<file path="src/rtl/crc_pkg.sv">
// Shared widths, default generator polynomial and a single-bit LFSR step for the serial CRC.
package crc_pkg;

    localparam int DATA_W = 3;
    localparam int CRC_W  = 4;
    localparam logic [CRC_W-1:0] CRC4_POLY = 4'b0011;

    // Next LFSR state after shifting in one message bit, MSB-first.
    function automatic logic [CRC_W-1:0] crc_step(input logic [CRC_W-1:0] lfsr,
                                                  input logic              din);
        logic fb;
        fb = din ^ lfsr[CRC_W-1];
        return {lfsr[CRC_W-2:0], 1'b0} ^ (fb ? CRC4_POLY : '0);
    endfunction

endpackage

</file>
<file path="src/rtl/crc_lfsr_step.sv">
// Combinational single-bit CRC LFSR update (Galois form, implicit x^CRC_W term).
// Latency: zero cycles, purely combinational.
// Backpressure: none; the output follows the inputs.
module crc_lfsr_step #(
    parameter int               CRC_W = crc_pkg::CRC_W,
    parameter logic [CRC_W-1:0] POLY  = crc_pkg::CRC4_POLY
) (
    input  logic [CRC_W-1:0] lfsr_i,
    input  logic             bit_i,
    output logic [CRC_W-1:0] lfsr_o
);
    logic fb;

    always_comb begin
        fb     = bit_i ^ lfsr_i[CRC_W-1];
        lfsr_o = {lfsr_i[CRC_W-2:0], 1'b0} ^ (fb ? POLY : '0);
    end

endmodule

</file>
<file path="src/rtl/crc_one.sv">
// Free-running serial CRC encoder: capture one word, shift it MSB-first through the LFSR.
// Latency: code and done pulse register 3 edges after the capture edge; frame period DATA_W+1.
// Backpressure: none; the consumer must sample o_crc_code while o_crc_done is high.
module crc_one #(
    parameter int                    DATA_W = crc_pkg::DATA_W,
    parameter int                    CRC_W  = crc_pkg::CRC_W,
    parameter logic [CRC_W-1:0]      POLY   = crc_pkg::CRC4_POLY
) (
    input  logic              i_clk,
    input  logic              i_rst_n,
    input  logic [DATA_W-1:0] i_data,
    output logic [CRC_W-1:0]  o_crc_code,
    output logic              o_crc_done
);
    import crc_pkg::*;

    localparam int               CNT_W = $clog2(DATA_W + 1);
    localparam logic [CNT_W-1:0] LAST  = CNT_W'(DATA_W);

    logic [CNT_W-1:0]  cnt_q;
    logic [DATA_W-1:0] shreg_q;
    logic [CRC_W-1:0]  lfsr_q;
    logic [CRC_W-1:0]  lfsr_d;
    logic [CRC_W-1:0]  crc_q;
    logic              done_q;

    crc_lfsr_step #(
        .CRC_W (CRC_W),
        .POLY  (POLY)
    ) u_step (
        .lfsr_i (lfsr_q),
        .bit_i  (shreg_q[DATA_W-1]),
        .lfsr_o (lfsr_d)
    );

    always_ff @(posedge i_clk or negedge i_rst_n) begin
        if (!i_rst_n) begin
            cnt_q   <= '0;
            shreg_q <= '0;
            lfsr_q  <= '0;
            crc_q   <= '0;
            done_q  <= 1'b0;
        end else if (cnt_q == '0) begin
            shreg_q <= i_data;
            lfsr_q  <= '0;
            done_q  <= 1'b0;
            cnt_q   <= CNT_W'(1);
        end else begin
            lfsr_q  <= lfsr_d;
            shreg_q <= shreg_q << 1;
            // Publish the remainder including the final bit; crc_q holds until the next frame ends.
            if (cnt_q == LAST) begin
                crc_q  <= lfsr_d;
                done_q <= 1'b1;
                cnt_q  <= '0;
            end else begin
                done_q <= 1'b0;
                cnt_q  <= cnt_q + CNT_W'(1);
            end
        end
    end

    assign o_crc_code = crc_q;
    assign o_crc_done = done_q;

endmodule

</file>
<file path="config.mk">
export PLATFORM = asap7
export DESIGN_NAME = crc_one
export DESIGN_NICKNAME = d
export VERILOG_FILES = /design/src/rtl/crc_pkg.sv /design/src/rtl/crc_lfsr_step.sv /design/src/rtl/crc_one.sv
export SDC_FILE = /design/constraint.sdc
export NUM_CORES = 1
export LEC_CHECK = 0
export ABC_AREA = 0
export BUFFER_PORTS_ARGS = -buffer_cell BUFx3_ASAP7_75t_R
export CAP_MARGIN = 20
export CORE_UTILIZATION = 50
export CORNER = TC
export CTS_BUF_LIST = BUFx16f_ASAP7_75t_R
export CTS_CLUSTER_DIAMETER = 50
export DETAILED_ROUTE_END_ITERATION = 12
export GPL_TIMING_DRIVEN = 0
export HOLD_SLACK_MARGIN = 2.0
export PLACE_DENSITY = 0.73
export SLEW_MARGIN = 15
export SYNTH_ARGS = -nofsm -noshare
export SYNTH_HDL_FRONTEND = slang
export SYNTH_SLANG_ARGS = --single-unit
export TNS_END_PERCENT = 30
</file>
<file path="constraint.sdc">
# times in ps, capacitances in fF
create_clock -name i_clk -period 540 [get_ports i_clk]
set_clock_uncertainty 20 [all_clocks]
set_input_delay 27 -clock i_clk [delete_from_list [all_inputs] [get_ports i_clk]]
set_output_delay 27 -clock i_clk [all_outputs]
set_load 1 [all_outputs]
</file>
==> results of run 1 <==
==> metrics by stage <==
stage,total power [mW],utilization (%),cell area [um^2],hold WS [ps]
global placement,0.0290,68.5,10.5,8.08
finish,0.0817,77.5,11.9,4.93
floorplan,0.0266,-,8.88,-14.2
detailed placement,0.0291,68.5,10.5,8.21
CTS,0.0821,77.5,11.9,4.08
global route,0.0841,77.5,11.9,4.28
==> power by group <==
group / leakage [nW] / switching [mW] / total [mW] / internal [mW]
Combinational: 4.81 / 0.00307 / 0.00620 / 0.00312
Clock: 1.59 / 0.0134 / 0.0523 / 0.0388
Sequential: 2.35 / 0.000350 / 0.0233 / 0.0229
Total: 8.75 / 0.0169 / 0.0817 / 0.0649
==> sequential cells by signal (all words and copies together) (netlist names) <==
name        cells
shreg_q         3
o_crc_done      1
o_crc_code      4
cnt_q           2
lfsr_q          4
==> cell usage in the layout (no fill, tap or decap), types with 2 or more instances in the layout <==
cell type,n
XOR2x2,2
NAND2x1,4
BUFx2,5
TIEHIx1,14
OA21x2,4
BUFx3,9
BUFx16f,3
NOR2x1,5
INVx1,5
BUFx6f,2
DFFASRHQNx1,14
==> cells by family (layout without fill, tap and decap cells) <==
family	count (synthesis)	after routing	synth area share (%)
buf+inv	7	25	6.14
other cells	1	14	0.526
xor+xnor	3	3	5.96
compound gates	6	6	7.37
simple gates	14	14	16.1
flops	14	14	63.9
==> critical path, cell delays in order, from the launching register on <==
cell and delay, ps:
DFFASRHQNx1 61, BUFx6f 26, NOR2x2 20, NAND2x1 16
OA21x2 23
==> cell type report <==
cell class | count | area (um^2) | share of cell area, %
plain buffers | 2 | 0.292 | 2.46
clock buffers | 3 | 0.962 | 8.11
clock inverters | 1 | 0.0583 | 0.491
inverters | 5 | 0.219 | 1.84
multi-input cells | 23 | 2.45 | 20.6
flip-flops and latches | 14 | 5.31 | 44.7
well taps | 28 | 0.816 | 6.88
tie cells | 14 | 0.612 | 5.16
repair buffers | 14 | 1.15 | 9.71
==> per-layer routing <==
layer,share of wire [%],wire length (um),track usage [%]
M5,4.1,5,3.16
M4,9.0,11,2.95
M7,0,0,0
M2,34,41,9.90
M3,52,63,9.88
M6,0,0,0
==> final timing paths <==
kind	from	to	slack [ps]	cells past startpoint
min in group asynchronous	i_rst_n	o_crc_code[2]	7	3
hold reg to reg	cnt_q[0]	cnt_q[0]	31	0
max in group asynchronous	i_rst_n	o_crc_code[3]	477	3
setup reg to reg	cnt_q[0]	o_crc_code[3]	354	4
hold / removal	i_data[0]	shreg_q[0]	5	3
setup / recovery	cnt_q[0]	o_crc_code[3]	354	4
==> timing repair <==
item / in CTS / in global routing
hold buffers: 5 / 0
setup buffers: 0 / 0
hold endpoints to repair: 17 / 0
==> summary.txt, run 1 <==
RSZ-0062 raised after global routing: false
Top-Level Pins: 10
CTS sink cnt: 14
Setup TNS: 0 ps
Req. time, crit path: 537 ps
ranking of synthesized cells by area: DFFASRHQNx1, NOR2x1, OA21x2
post-synth top area cell: DFFASRHQNx1
Congestion Overflow GR: 0
crit path time final: 186 ps
htree depth: 1
syn avg cell area: 0.185 um^2
clock-pin slew on the worst setup and hold paths: 9 ps
Wirelength per Cell: 1.17 um
commonest cells in the netlist: DFFASRHQNx1, INVx1, NOR2x1
status: completed
P&R area growth vs syn: 42.8%
via/cell ratio: 4.64
CTS max path bufs: 2
drt total wl: 122 um
vias in the first global route: 485
worst min-delay path class: primary input to flip-flop
crit path setup slack, layout: 354 ps
Port-buffer cells: 9
clock latency on the worst-skew pair: 35 ps
Setup violations, final: 0
largest net degree at the start of global routing: 15
P per Cell Area: 6890 nW/um^2
Leakage: 8.75 nW
GPL Wtd Cong: 0.472
DP Cell Count: 95
final hold violation count: 0
Post-synth top flop: DFFASRHQNx1
fraction of layout cells with a size suffix above 1: 38.2%
CTS tree: built
Final ANT Viol Nets: 0
Worst EP arrival: 184 ps
fin cells: 104
worst-margin pin slew: 60.3 ps
Total Routing Usage GR: 5.21%
drt pass-1 iters: 2
count leader, synth: DFFASRHQNx1
Max-Cap Viols: 0
Std-Cell Rows: 14
root buf cell: BUFx16f
Die Wd: 6.08 um
Initial Util: 54.3%
register area share after synthesis: 63.9%
# fillers: 75
count of cell types in the netlist: 16
Fmax achieved: 5370 MHz
Mapped Cells: 45
Die ar.: 36.9 um^2
CP Capture Type: flip-flop
Final nets: 82
#FFs+latches synth: 14
Peak VDD IR: 0.00194 V
Die Y: 6.08 um
critical path startpoint category: flip-flop
crit path kind: flip-flop to flip-flop
antenna cells: 0
synth warn: 1
DP HPWL: 80.4 um
Initial DRC Count: 3
Slew Viols, Final: 0
Slew HR: 81.2%
routed vias: 483
share of the synthesized area in the top cell type: 63.9%
Cell Area, Synth: 8.31 um^2
pre-CTS worst setup slack: 352 ps
Post-CTS Resized: 0
Core Box Area: 15.3 um^2
first-pass GRT wire length: 216 um
fraction of registers with async set/reset: 100%
crit-path max FO: 8
clock buffer count from CTS: 3
Residual DRC: 0
period utilisation layout: 34.5%
Power figures use the tool's default switching activity.
==> inputs of run 2 (changes only) <==
Clock period 540 ps to 190 ps, I/O delays scaled along.
==> summary.txt, run 2 (synthesis gave the netlist of run 1 again) <==
status: completed
Residual DRC: 0
Final nets: 87
switching pwr: 48.0 uW
CP Capture Type: flip-flop
DP Cell Count: 95
worst path cell trace: BUFx6f, NOR2x2, NAND2x1, OA21x2
Wirelength per Cell: 1.12 um
fin util: 80.0%
Std-Cell Rows: 14
clock latency on the worst-skew pair: 35 ps
fraction of layout cells with a size suffix above 1: 42.0%
commonest non-fill, non-tap cells in the layout: DFFASRHQNx1, TIEHIx1, BUFx3, BUFx2
critical path startpoint category: flip-flop
Congestion Overflow GR: 0
crit path kind: flip-flop to flip-flop
Slew HR: 81.7%
Top-Level Pins: 10
htree depth: 1
first-pass GRT wire length: 214 um
Setup TNS: 0 ps
root buf cell: BUFx16f
Initial DRC Count: 4
Fmax achieved: 5400 MHz
crit-path max cell delay: 61 ps
CTS max path bufs: 2
Worst EP arrival: 182 ps
clock-pin slew on the worst setup and hold paths: 9 ps
CTS sink cnt: 14
clock buffer count from CTS: 3
largest net degree at the start of global routing: 15
slowest cell on the critical path: DFFASRHQNx1
final hold violation count: 0
Die ar.: 36.9 um^2
DP HPWL: 80.4 um
clock share of power: 63.6%
Setup violations, final: 0
crit-path max FO: 7
worst-margin pin slew: 58.7 ps
Leakage: 9.23 nW
# fillers: 69
Seq pwr share: 28.3%
drt total wl: 122 um
Slew Viols, Final: 0
GPL Wtd Cong: 0.472
Port-buffer cells: 9
Initial Util: 54.3%
vias in the first global route: 500
Final ANT Viol Nets: 0
Die Y: 6.08 um
Core Box Area: 15.3 um^2
via/cell ratio: 4.54
Peak VDD IR: 0.00604 V
Total Routing Usage GR: 5.12%
routed vias: 495
WHS: 4.53 ps
Post-CTS Resized: 0
Req. time, crit path: 187 ps
crit path time final: 185 ps
worst min-delay path class: primary input to flip-flop
period utilisation layout: 97.5%
P per Cell Area: 19100 nW/um^2
drt pass-1 iters: 3
fin cells: 109
Max-Cap Viols: 0
antenna cells: 0
sw frac: 20.6%
Comb pwr share: 8.1%
internal power: 185 uW
P&R area growth vs syn: 47.4%
Die Wd: 6.08 um
CTS tree: built
## run 2: cell types whose count changed in the layout (fill, tap and decap cells not counted), sizes merged
cell / before / now
BUF: 19 / 24
## run 2: power groups by stage
stage / Combinational (mW) / Clock [mW] / Sequential [mW]
2_1_floorplan: 0.00879 / 0 / 0.0668
3_3_place_gp: 0.0155 / 0 / 0.0669
3_5_place_dp: 0.0157 / 0 / 0.0669
4_1_cts: 0.0189 / 0.150 / 0.0661
5_1_grt: 0.0202 / 0.153 / 0.0662
6_report: 0.0189 / 0.148 / 0.0661
## run 2: area by class of cell
type	count	area (um^2)	share of cell area, %
Sequential cell	14	5.31	43.3
Multi-Input combinational cell	23	2.45	20.0
Inverter	5	0.219	1.79
Clock buffer	3	0.962	7.86
Tap cell	28	0.816	6.67
Timing Repair Buffer	19	1.53	12.5
Tie cell	14	0.612	5.00
Buffer	2	0.292	2.38
Clock inverter	1	0.0583	0.476
## run 2: per-stage QoR
step                setup WS, ps  total power, mW  instance area, um^2
finish                      4.76            0.233                 12.2
global placement            3.71           0.0824                 10.5
detailed placement          2.48           0.0827                 10.5
global route              -0.481            0.240                 12.2
CTS                         4.08            0.235                 12.2
floorplan                   11.3           0.0756                 8.88
## run 2: repair_timing
action,4_1_cts,5_1_grt
hold endpoints to repair,17,0
hold buffers,9,0
setup buffers,0,1
setup endpoints to repair,0,3
## run 2: worst max-delay path: cells and delay by family (launching register included)
| kind | cells | cell delay (ps) |
|---|---|---|
| DFF | 1 | 61 |
| AOI/OAI and AO/OA | 1 | 23 |
| and+or+nand+nor | 2 | 36 |
| buffers and inverters | 1 | 26 |
## run 2: metal layers
| metal | wire length [um] | GRT usage, % |
|---|---|---|
| M3 | 65 | 10.2 |
| M2 | 39 | 9.47 |
| M6 | 0 | 0 |
| M5 | 5 | 3.03 |
| M7 | 0 | 0 |
| M4 | 11 | 2.60 |
## run 2: worst paths after layout
check,from,to,slack [ps],cells after the start
max,cnt_q[0],o_crc_code[3],5,4
min,i_data[0],shreg_q[0],5,4
max reg2reg,cnt_q[0],o_crc_code[3],5,4
min reg2reg,cnt_q[0],cnt_q[0],31,0
max in group asynchronous,i_rst_n,o_crc_done,129,4
min in group asynchronous,i_rst_n,o_crc_code[2],5,4
==> inputs of run 3 (changes only) <==
==> constraint.sdc (replaced) <==
# times in ps, capacitances in fF
create_clock -name i_clk -period 190 [get_ports i_clk]
set_clock_uncertainty 20 [all_clocks]
set_input_delay 28.5 -clock i_clk [delete_from_list [all_inputs] [get_ports i_clk]]
set_output_delay 28.5 -clock i_clk [all_outputs]
set_load 1 [all_outputs]
==> summary.txt, run 3 (synthesis gave the netlist of run 1 again) <==
Top-Level Pins: 10
Slew Viols, Final: 0
Congestion Overflow GR: 0
vias in the first global route: 485
crit-path max cell delay: 61 ps
Wirelength per Cell: 1.18 um
P&R area growth vs syn: 43.9%
antenna cells: 0
crit-path max FO: 7
Leakage: 8.96 nW
Max-Cap Viols: 0
CTS tree: built
Peak VDD IR: 0.00550 V
Die Wd: 6.08 um
WP depth: 4
Total Routing Usage GR: 5.21%
Setup violations, final: 0
final hold violation count: 0
period utilisation layout: 97.6%
Die Y: 6.08 um
routed wl M4: 11 um
clock latency on the worst-skew pair: 35 ps
root buf cell: BUFx16f
commonest non-fill, non-tap cells in the layout: DFFASRHQNx1, TIEHIx1, BUFx3
Std-Cell Rows: 14
drt pass-1 iters: 2
Initial Util: 54.3%
Critical R2R Launch: cnt_q[0]
largest net degree at the start of global routing: 15
Residual DRC: 0
DP HPWL: 80.4 um
crit path time final: 185 ps
worst-margin pin slew: 60.2 ps
fraction of layout cells with a size suffix above 1: 39.0%
htree depth: 1
status: completed
via/cell ratio: 4.63
WP buf/inv: 1
M3 wire len: 64 um
clock buffer count from CTS: 3
Slew HR: 81.2%
critical path startpoint category: flip-flop
Final nets: 83
first-pass GRT wire length: 216 um
Area after DPL: 10.5 um^2
CTS sink cnt: 14
crit path kind: flip-flop to flip-flop
Die ar.: 36.9 um^2
Final ANT Viol Nets: 0
CP Capture Type: flip-flop
Port-buffer cells: 9
Core Box Area: 15.3 um^2
CP top delay family: flip-flops
GPL Wtd Cong: 0.472
Worst Setup EP: o_crc_code[3]
wire length on M2: 42 um
Fmax achieved: 5390 MHz
CP startpoint: cnt_q[0]
Worst EP arrival: 183 ps
P per Cell Area: 19400 nW/um^2
Tot Pwr: 232 uW
worst min-delay path class: primary input to flip-flop
r2r endpoint: o_crc_code[3]
R2R depth: 4
Req. time, crit path: 187 ps
WHS: 6.44 ps
drt total wl: 124 um
Layout Cell Area excl Fill: 12.0 um^2
Initial DRC Count: 3
Reg2Reg Setup Slack: 5 ps
clock-pin slew on the worst setup and hold paths: 9 ps
worst path cell trace: BUFx6f, NOR2x2, NAND2x1, OA21x2
CTS max path bufs: 2
slowest cell on the critical path: DFFASRHQNx1
routed vias: 486
[run 3: per-stage QoR]
stage / util (%) / setup TNS [ps] / std cells / setup WS, ps
4_1_cts: 77.5 / 0 / 104 / 4.08
2_1_floorplan: - / 0 / 58 / 11.3
5_1_grt: 78.1 / -0.637 / 105 / -0.501
3_5_place_dp: 68.5 / 0 / 95 / 2.48
3_3_place_gp: 68.5 / 0 / 95 / 3.71
6_report: 78.1 / 0 / 105 / 4.56
[run 3: worst register-to-register path, stage delays in order, from the launching register on]
cell	delay, ps
DFFASRHQNx1	61
BUFx6f	26
NOR2x2	21
NAND2x1	16
OA21x2	24
[run 3: power breakdown]
group	switching [mW]	leakage, nW	total (mW)	internal [mW]
Clock	0.0383	1.59	0.149	0.110
Combinational	0.00871	5.02	0.0176	0.00887
Sequential	0.000998	2.35	0.0661	0.0651
[run 3: what timing repair did]
| item | CTS | global route |
|---|---|---|
| endpoints found under the setup margin | 0 | 2 |
| hold endpoints to repair | 17 | 0 |
| hold buffers | 5 | 0 |
| setup buffers | 0 | 1 |
| resized for setup | 0 | 0 |
[run 3: per-layer routing]
layer  global-route usage, %  part of all wire, %
M2                      9.90                   34
M3                      9.88                   52
M4                      2.95                  8.9
M5                      3.16                  4.0
M6                         0                    0
M7                         0                    0
[run 3: worst min path at each step]
stage               from  cells after the start  slack, ps             to
6_report       i_data[0]                      3          6     shreg_q[0]
5_1_grt        i_data[0]                      3          6     shreg_q[0]
4_1_cts        i_data[0]                      3          6     shreg_q[0]
3_5_place_dp     i_rst_n                      1         10  o_crc_code[2]
3_3_place_gp     i_rst_n                      1         10  o_crc_code[2]
2_1_floorplan    i_rst_n                      0        -13       cnt_q[0]
[run 3: layout make-up]
cell class | count | area (um^2)
clock inverter | 1 | 0.0583
timing repair buffer | 15 | 1.24
multi-input combinational | 23 | 2.45
tie | 14 | 0.612
inverter | 5 | 0.219
fill | 74 | 3.35
buffer | 2 | 0.292
sequential | 14 | 5.31
tap | 28 | 0.816
clock buffer | 3 | 0.962
